**config.mk**
```make
export PLATFORM = ihp-sg13g2
export DESIGN_NAME = demux_stream
export DESIGN_NICKNAME = d
export VERILOG_FILES = /design/src/rtl/demux_stream.sv
export SDC_FILE = /design/constraint.sdc
export NUM_CORES = 1
export LEC_CHECK = 0
export BUFFER_PORTS_ARGS = -buffer_cell sg13g2_buf_2
export CELL_PAD_IN_SITES_DETAIL_PLACEMENT = 1
export CELL_PAD_IN_SITES_GLOBAL_PLACEMENT = 1
export CORE_ASPECT_RATIO = 1.75
export CORE_UTILIZATION = 45
export CTS_CLUSTER_DIAMETER = 80
export DETAILED_ROUTE_END_ITERATION = 10
export GPL_ROUTABILITY_DRIVEN = 1
export PLACE_DENSITY_LB_ADDON = 0.1
export SYNTH_ARGS = -nofsm -noshare
export SYNTH_HDL_FRONTEND = slang
export SYNTH_SLANG_ARGS = --single-unit
```
**constraint.sdc**
```tcl
create_clock -name clk -period 2.6 [get_ports clk]
set_input_delay 0.13 -clock clk [delete_from_list [all_inputs] [get_ports clk]]
set_output_delay 0.13 -clock clk [all_outputs]
set_load 0.01 [all_outputs]
```
**src/rtl/demux_stream.sv**
```systemverilog
// Registered 1-to-CHANNELS stream demultiplexer with valid/ready handshaking,
// broadcast mode and a saturating counter of beats sent to non-existent channels.
module demux_stream #(
   parameter int unsigned WIDTH    = 8,
   parameter int unsigned CHANNELS = 8,
   parameter int unsigned SEL_W    = 3,
   parameter int unsigned CNT_W    = 8
) (
   input  logic                      clk,
   input  logic                      rst_n,
   input  logic                      in_valid,
   output logic                      in_ready,
   input  logic [WIDTH-1:0]          in_data,
   input  logic [SEL_W-1:0]          sel,
   input  logic                      bcast,
   output logic [CHANNELS-1:0]       out_valid,
   input  logic [CHANNELS-1:0]       out_ready,
   output logic [CHANNELS*WIDTH-1:0] out_data,
   output logic [CNT_W-1:0]          drop_cnt
);

   logic [CHANNELS-1:0]       valid_q, valid_d;
   logic [CHANNELS*WIDTH-1:0] data_q, data_d;
   logic [CNT_W-1:0]          drop_q, drop_d;
   logic [CHANNELS-1:0]       free, sel_hit, load;
   logic                      sel_ok, accept;

   // One-hot decode of sel; all-zero when sel names a channel that does not exist.
   always_comb begin
      sel_hit = '0;
      for (int unsigned c = 0; c < CHANNELS; c++) begin
         sel_hit[c] = (32'(sel) == c);
      end
   end

   assign free   = ~valid_q | out_ready;
   assign sel_ok = |sel_hit;

   always_comb begin
      if (bcast) begin
         in_ready = &free;
      end else if (sel_ok) begin
         in_ready = |(free & sel_hit);
      end else begin
         in_ready = 1'b1;
      end
   end

   assign accept = in_valid & in_ready;

   always_comb begin
      load = '0;
      if (accept) begin
         load = bcast ? {CHANNELS{1'b1}} : sel_hit;
      end
   end

   always_comb begin
      valid_d = load | (valid_q & ~out_ready);
      data_d  = data_q;
      for (int unsigned c = 0; c < CHANNELS; c++) begin
         if (load[c]) begin
            data_d[c*WIDTH +: WIDTH] = in_data;
         end
      end
      drop_d = drop_q;
      if (accept && !bcast && !sel_ok && (drop_q != {CNT_W{1'b1}})) begin
         drop_d = drop_q + CNT_W'(1);
      end
   end

   always_ff @(posedge clk or negedge rst_n) begin
      if (!rst_n) begin
         valid_q <= '0;
         data_q  <= '0;
         drop_q  <= '0;
      end else begin
         valid_q <= valid_d;
         data_q  <= data_d;
         drop_q  <= drop_d;
      end
   end

   assign out_valid = valid_q;
   assign out_data  = data_q;
   assign drop_cnt  = drop_q;

endmodule
```
======== After elaboration in Yosys (flattened, before gate mapping) ========
Index checks and enable logic that the tools add are counted.
operators by class
  magnitude comparators ................... 0
  add/subtract/negate cells ............... 1
  equal/unequal tests ..................... 8
  div/mod/pow operators ................... 0
  bitwise gates (word level) .............. 7
  reduce and logical (&&, ||, !) cells .... 9
  shifts and indexed selects .............. 0
  multipliers ............................. 0
  mux-type cells .......................... 4
operators by type and width
  cell                                            count
  AND 8 bit                                       2
  two-way mux 8 bit                               2
  inverter 8 bit                                  2
  OR 8 bit                                        2
  OR reduction 8 bit                              2
  == test 3 bit (second input constant)           4
  adder 8 x 1 -> 8 bit (second input constant)    1
  inequality test 8 bit (second input constant)   1
  AND reduction 8 bit                             1
  == test 3 x 2 -> 1 bit (second input constant)  2
  == test 3 x 1 -> 1 bit (second input constant)  1
  logical AND 1 bit                               3
  zero test 3 bit                                 1
  zero test 1 bit                                 2
  two-way mux 1 bit                               2
  AND 1 bit                                       1
storage, ports and cells
  word-level logic and storage cells ...... 39
  memories ................................ 0
  bits in registers ....................... 80
  latch bits .............................. 0
  input bits .............................. 23
  output and inout bits ................... 81
  bits in writable memories ............... 0
  memory bits (read-only) ................. 0

======== Logic depth before layout (Yosys ltp) ========
Gate-level depths: netlist of run 1.
  depth in word-level cells ............... 10
  mapped depth ............................ 8
  depth with buffers taken out ............ 6

======== Worst setup path before layout of run 1 ========
Ideal clock, no wire load.
  kind .................................... reg-to-reg
  start point ............................. register valid_q[4] (netlist: out_valid[4])
  end point ............................... register data_q[24] (netlist: out_data[24])
  arrival time ............................ 1.065 ns
  cell stages (with the launch flop) ...... 9
  slack ................................... 1.414 ns
  clock period less this slack ............ 1.186 ns
  buffers on the path ..................... 2
  required time ........................... 2.478 ns
  setup time .............................. 0.122 ns
  cells stage by stage .................... dfrbpq_1 -> nor2b_2 -> nor3_1 -> nor4_1 -> a21o_1 -> buf_8 -> a21o_2 -> buf_8 -> mux2_1
between the ends
  cells in the longest elaborated chain, start to end .. 8
  elaborated cells between the ends (all ways) .. 9
  classes of those cells .................. mux (3); bitwise (4); reduce/logical (2)
RTL lines
  element                   line  RTL
  start: declaration        22    logic [CHANNELS-1:0] valid_q, valid_d;
  start signal: assignment  78    valid_q <= valid_d;
  inverter 8 bit (*)        36    assign free = ~valid_q | out_ready;
  OR 8 bit (*)              36
  AND 8 bit                 43    in_ready = |(free & sel_hit);
  OR reduction 8 bit        43
  two-way mux 1 bit         42    end else if (sel_ok) begin
  two-way mux 1 bit (*)     40    if (bcast) begin
  AND 1 bit (*)             49    assign accept = in_valid & in_ready;
  two-way mux 8 bit (*)     53    if (accept) begin
  end signal: assignment    79    data_q <= data_d;
  end: declaration          23    logic [CHANNELS*WIDTH-1:0] data_q, data_d;
Every way passes the cells marked *; elsewhere a longest branch is shown, timed or not.
A chain may end at the register's enable or synchronous reset.

======== Worst setup path after layout of run 1 ========
  start point ............................. register valid_q[4] (netlist: out_valid[4])
  end point ............................... register data_q[13] (netlist: out_data[13])
The elaborated chain is that of the path after synthesis.

==> results by group, run 1 <==
Final layout
  – Share of layout cells above drive strength 1: 38.8%
  – Ant. Diodes: 0
  – Nets: 365
  – P&R area growth vs syn: 30.2%

Power
  – PD cells: approximately 560 mW/mm^2
  – Seq pwr share: 51.2%
  – Clk network pwr share: 31.9%
  – Leakage: about 330 nW
  – Switch share: roughly a fifth
  – Peak VDD IR: 2740 uV
  – Cell-internal power: 3.28 mW
  – Net Switching: around 800 uW
  – Power, Total: 4.08 mW
  – Combinational Power Share: 16.9%

Critical path
  – Worst path max stage delay: 220 ps
  – CP bufs+invs: 2
  – Worst setup endpoint: out_data[13]
  – WP data arrival: 1740 ps
  – Crit path capture type: flop
  – Crit path cell chain: nor2b_2, nor3_1, nor4_1, a21o_1, buf_1, a21oi_2, buf_1, mux2_1
  – FF-to-FF Start: out_valid[4]
  – CP Launch Type: flop
  – Reg2reg path depth: 8
  – Worst r2r dst: out_data[13]
  – Worst path slowest cell: buf_1
  – FF-to-FF setup slack: 1030 ps
  – Crit Path Class: reg2reg
  – Required time worst endpoint: approximately 2800 ps
  – CP dominant cell by count: buf_1
  – Critical path depth in cells: 8
  – Crit path from: out_valid[4]
  – Family with the most delay on the worst path: buffers and inverters
  – Crit-path max FO: 8

Synth
  – Post-synth top flop: dfrbpq_1
  – Synth area leader: dfrbpq_1
  – Netlist Area Pre-Place: 0.00555 mm^2
  – Cell count after synthesis: about 210
  – Mapped Avg Cell Area: 26.1 um^2
  – Top post-synthesis cells by area: dfrbpq_1 (64%), mux2_1 (22%), buf_8 (2.1%)
  – Ys Warns: 1
  – Synth top area share: a little under two thirds
  – Synth unique cells: 27
  – Count leader, synth: dfrbpq_1
  – Yosys reg bits: ~70
  – List of most frequent post-synthesis cells: dfrbpq_1 (72), mux2_1 (66), buf_1 (8), nand2b_1 (8)
  – Register area share after synthesis: 63.5%

Clocking
  – Post-CTS sizing: 0
  – Num CTS Buffers: 17
  – Skew-Pair Late Insertion Delay: 290 ps
  – Root buf cell: buf_8
  – Hold buffers post-CTS: 0
  – Bufs on Longest Clock Path: 2
  – CTS tree: done
  – Clock Pin Slew Worst Setup and Hold Paths: 30 ps
  – Post-CTS setup buffer count: 0
  – H-tree Lvls: 4
  – CTS sink count: between 70 and 80

STA
  – Final setup violation count: 0
  – Max-fanout violation count: 1
  – RSZ-0062 raised after global routing: false
  – Final Cycle Share: 60.2%
  – Setup_tns: 0 ps
  – Worst Max-Slew Pin Slew: 276 ps
  – Final Max Tran Viols: 0
  – Highest Clock Rate: 0.639 GHz
  – Final Hold Viols: 0
  – Final min period: about 1600 ps
  – Slew headroom: 89.0%
  – Setup WS post-layout: between 1000 and 1500 ps
  – Clock Skew: between 7 and 8 ps

Run status
  – Outcome: complete, but fails checks
  – Failing checks: fanout limit

Detailed routing
  – Drt pass-1 iters: 4
  – Total Routed Length: about 12 mm
  – DRT antenna net count: 0
  – Mean routed wirelength per cell: 34.4 um
  – DR DRC count: 0
  – DR iter-0 viols: 124
  – Vias per cell: roughly 6
  – Via count: 2,042

Floorplanning
  – Die area: 0.0216 mm^2
  – Die Height: 182 um
  – Core area: 0.0120 mm^2
  – Ports: approximately 100
  – Tap cell count: 0
  – Die Wd: 119 um
  – Initial core utilization: about 46%
  – Core Rows: 38

GRT
  – GRT overflow: 0
  – GRT Total Usage: between 7 and 8%
  – First-pass GRT wire length: 18.3 mm
  – Initial antenna violation count: 0
  – Vias in the first global route: 2,338
  – Pin count of the biggest net entering global routing: 17

Place
  – Pre-CTS setup slack: 1010 ps
  – # port buffers: 95
  – Post-DP HPWL: 9.50 mm
  – Gpl congestion: a little over 0.5

Hold path
  – HP Class: in2async

Run
  – Max-cap viol count: 0
==> placed cells by master, fill, tap and decap left out, drive strengths merged <==
cell type	synthesis	layout
nor4	2	2
nor3	2	2
mux2	66	66
nand4	1	1
and4	2	2
and2	1	1
a21oi	10	10
dfrbpq	72	72
nand2b	11	11
inv	4	12
nor2b	5	5
tielo	1	8
a21o	4	4
nor2	5	5
a22oi	1	1
nand2	4	4
o21ai	3	3
or2	5	5
buf	14	134
==> per-stage QoR <==
step	utilization, %	area [um^2]	std cells	hold slack, ps
after CTS	60.2	7230	348	43.9
after global placement	53.6	6430	323	309
after floorplan	-	5600	220	227
final	60.2	7230	348	54.8
after global routing	60.2	7230	348	52.3
after detailed placement	53.6	6430	323	309
==> state kept, by name (all words and copies together), names as in the netlist <==
register and cells:
out_data 64, out_valid 8
==> power by group through the flow <==
| stage | Combinational, mW | Clock (mW) | Sequential [mW] |
|---|---|---|---|
| 2_1_floorplan | 0.272 | 0 | 2.14 |
| 3_5_place_dp | 0.703 | 0 | 2.10 |
| 5_1_grt | 0.750 | 1.36 | 2.12 |
| 3_3_place_gp | 0.689 | 0 | 2.10 |
| 4_1_cts | 0.707 | 1.32 | 2.10 |
| 6_report | 0.690 | 1.30 | 2.09 |
==> final cells by class <==
class                      count  area (um^2)
sequential                    72         3530
timing repair buffer         117         1020
clock inverter                 8         43.5
inverter                       4         25.4
tie                            8         58.1
fill                         716         4770
clock buffer                  17          749
multi-input combinational    122         1800
==> cell families (layout without fill, tap and decap cells) <==
| kind of cell | count (synthesis) | after routing | share of synthesized area, % |
|---|---|---|---|
| flip-flops | 72 | 72 | 63.5 |
| multiplexers | 66 | 66 | 21.6 |
| AND/OR/NAND/NOR | 38 | 38 | 7.06 |
| AO/OA/AOI/OAI | 18 | 18 | 3.82 |
| buffers and inverters | 18 | 146 | 3.89 |
| other | 1 | 8 | 0.131 |
==> routing by layer <==
metal   vias up  routed length [um]  track usage, %
Metal5        -                   0               0
Metal4        0                 145           0.235
Metal3       19                4970            11.7
Metal2      970                6850            20.9
Metal1     1053                   -               -
==> worst min-delay path by stage <==
| stage | startpoint | end | slack [ps] | depth (start not counted) |
|---|---|---|---|---|
| floorplan | rst_n | out_data[0] | 230 | 0 |
| global placement | out_data[2] | out_data[2] | 310 | 1 |
| detailed placement | out_data[54] | out_data[54] | 310 | 1 |
| CTS | rst_n | out_valid[0] | 40 | 1 |
| global route | rst_n | out_valid[0] | 50 | 1 |
| finish | rst_n | out_valid[0] | 50 | 1 |
No activity file was read; power rests on OpenSTA's default activity.
==> inputs of run 2 (changes only) <==
Settings changed: CORE_UTILIZATION 45 to 42.
Clock period 2.6 ns to 1.6 ns, I/O delays scaled along.
==> run 2 against run 1 <==
The run still ends with fanout limit unresolved. Maximum frequency up 8.7%. Power up 63%. Clock skew down 3.1 ps. Via count down 0.34%. Sequential share of layout area down 0.39 points. Sequential power up 62%. Non-clock buffer count up 3. Final cell count up 0.86%. Largest power group unchanged. Highest routed layer unchanged.
==> results by group, run 2 (synthesis results as in run 1) <==
GRT
  – Vias in the first global route: 2,270 (was 2,338)
  – GRT Total Usage: 7.54% (was 7.97%)
  – GRT overflow: 0 (unchanged)
  – Pin count of the biggest net entering global routing: 17 (unchanged)
  – Initial antenna violation count: 0 (unchanged)
  – First-pass GRT wire length: 17.9 mm (was 18.3 mm)

Final layout
  – Ant. Diodes: 0 (unchanged)
  – P&R area growth vs syn: 31.2% (was 30.2%)
  – Final Cell Area: 0.00728 mm^2 (was 0.00723 mm^2)
  – Max reg flops: 64 (unchanged)
  – Non-Filler Instances: 351 (was 348)
  – Most frequent cells in the layout: buf_2 (102), dfrbpq_1 (72), mux2_1 (66), buf_16 (16), buf_1 (15) (was buf_2 (95), dfrbpq_1 (72), mux2_1 (66), buf_1 (22), buf_16 (16))
  – Nets: 368 (was 365)
  – Fillers: 761 (was 716)
  – Share of layout cells above drive strength 1: 41.0% (was 38.8%)
  – Commonest non-fill, non-tap cell in the layout: buf_2 (unchanged)

Critical path
  – CP dominant cell by count: buf_2 (was buf_1)
  – Crit Path Class: reg2reg (unchanged)
  – Crit path cell chain: nor2b_2, nor3_1, nor4_1, a21o_1, buf_2, a21oi_2, buf_2, mux2_1 (was nor2b_2, nor3_1, nor4_1, a21o_1, buf_1, a21oi_2, buf_1, mux2_1)
  – WP data arrival: 1610 ps (was 1740 ps)
  – CP bufs+invs: 2 (unchanged)
  – Required time worst endpoint: 1770 ps (was 2770 ps)
  – Crit path capture type: flop (unchanged)
  – Worst path slowest cell: a21o_1 (was buf_1)
  – Crit-path max FO: 6 (was 8)
  – CP Launch Type: flop (unchanged)
  – Worst path max stage delay: 220 ps (about the same)
  – Family with the most delay on the worst path: simple AND/OR/NAND/NOR gates (was buffers and inverters)

Clocking
  – CTS tree: done (unchanged)
  – CTS sink count: 72 (unchanged)
  – Clock Pin Slew Worst Setup and Hold Paths: 30 ps (about the same)
  – Skew-Pair Late Insertion Delay: 290 ps (about the same)
  – Post-CTS sizing: 0 (unchanged)
  – Root buf cell: buf_8 (unchanged)
  – H-tree Lvls: 4 (unchanged)
  – Post-CTS setup buffer count: 0 (unchanged)
  – Bufs on Longest Clock Path: 2 (unchanged)
  – Num CTS Buffers: 17 (unchanged)

Detailed routing
  – Total Routed Length: 12.2 mm (was 12.0 mm)
  – DRT antenna net count: 0 (unchanged)
  – Via count: 2,035 (was 2,042)
  – Drt pass-1 iters: 4 (unchanged)
  – Mean routed wirelength per cell: 34.8 um (was 34.4 um)
  – DR iter-0 viols: 106 (was 124)
  – DR DRC count: 0 (unchanged)
  – Vias per cell: 5.80 (was 5.87)

Floorplanning
  – Core area: 0.0127 mm^2 (was 0.0120 mm^2)
  – Tap cell count: 0 (unchanged)
  – Ports: 104 (unchanged)
  – Die Height: 187 um (was 182 um)
  – Initial core utilization: 43.6% (was 46.3%)
  – Die Wd: 122 um (was 119 um)
  – Die area: 0.0228 mm^2 (was 0.0216 mm^2)
  – Core Rows: 39 (was 38)

Hold path
  – HP Class: in2reg (was in2async)

STA
  – Setup_tns: 0 ps (unchanged)
  – Final setup violation count: 0 (unchanged)
  – Slew headroom: 90.5% (was 89.0%)
  – RSZ-0062 raised after global routing: false (unchanged)
  – Clock Skew: 4.70 ps (was 7.76 ps)
  – Final Cycle Share: 90.0% (was 60.2%)
  – Worst Max-Slew Pin Slew: 239 ps (was 276 ps)
  – Final Hold Viols: 0 (unchanged)
  – Final min period: 1440 ps (was 1570 ps)
  – Highest Clock Rate: 0.694 GHz (was 0.639 GHz)
  – Final Max Tran Viols: 0 (unchanged)
  – Max-fanout violation count: 1 (unchanged)

Run
  – Max-cap viol count: 0 (unchanged)

Place
  – Gpl congestion: 0.521 (was 0.516)
  – Post-DP HPWL: 9.64 mm (was 9.50 mm)
  – Placed cell count: 325 (was 323)
  – Area after DPL: 0.00648 mm^2 (was 0.00643 mm^2)
  – # port buffers: 95 (unchanged)

Power
  – Peak VDD IR: 5400 uV (was 2740 uV)
  – PD cells: 912 mW/mm^2 (was 564 mW/mm^2)
  – Leakage: 372 nW (was 326 nW)

Run status
  – Outcome: complete, but fails checks (unchanged)
  – Failing checks: fanout limit (unchanged)
[run 2: where the power goes]
| group | internal [mW] | switching, mW |
|---|---|---|
| combinational | 0.640 | 0.492 |
| sequential | 3.19 | 0.203 |
| clock | 1.51 | 0.611 |
[run 2: cell type report]
cell class              instances  area, um^2  share of cell area (%)
clock buffers                  17         749                    10.3
clock inverters                 8        43.5                   0.598
inverters                       4        25.4                   0.349
multi-input cells             122        1800                    24.7
flip-flops and latches         72        3530                    48.4
tie cells                       8        58.1                   0.797
repair buffers                120        1080                    14.8
[run 2: metrics by stage]
| step | power (mW) | setup WS (ps) | utilization (%) | hold slack [ps] |
|---|---|---|---|---|
| after floorplan | 3.92 | 414 | - | 177 |
| after global placement | 4.55 | 157 | 50.8 | 302 |
| after detailed placement | 4.56 | 155 | 50.8 | 311 |
| after CTS | 6.71 | 137 | 57.2 | 8.38 |
| after global routing | 6.90 | 55.7 | 57.2 | 12.4 |
| final | 6.64 | 159 | 57.2 | 17.0 |
[run 2: what timing repair did]
action | CTS | global route
hold buffers | 1 | 0
endpoints found under the hold margin | 1 | 0
endpoints found under the setup margin | 0 | 0
[run 2: tightest hold or removal path: cells and delay by family]
family	cells	cell delay, ps
buffers and inverters	1	50
and+or+nand+nor	2	140
[run 2: worst paths after layout]
kind,from,end,slack (ps),cells past startpoint
min in group asynchronous,rst_n,out_data[1],170,2
max in group asynchronous,rst_n,out_data[58],1070,3
min reg2reg,out_data[11],out_data[11],310,1
min,out_ready[3],out_valid[3],20,3
max,out_valid[4],out_data[6],160,8
max reg2reg,out_valid[4],out_data[6],160,8
[run 2: layer usage]
metal	wire [um]	GRT usage [%]	vias to the layer above
Metal4	125	0	0
Metal2	7000	19.5	962
Metal1	-	-	1060
Metal5	0	0	-
Metal3	5090	11.5	13
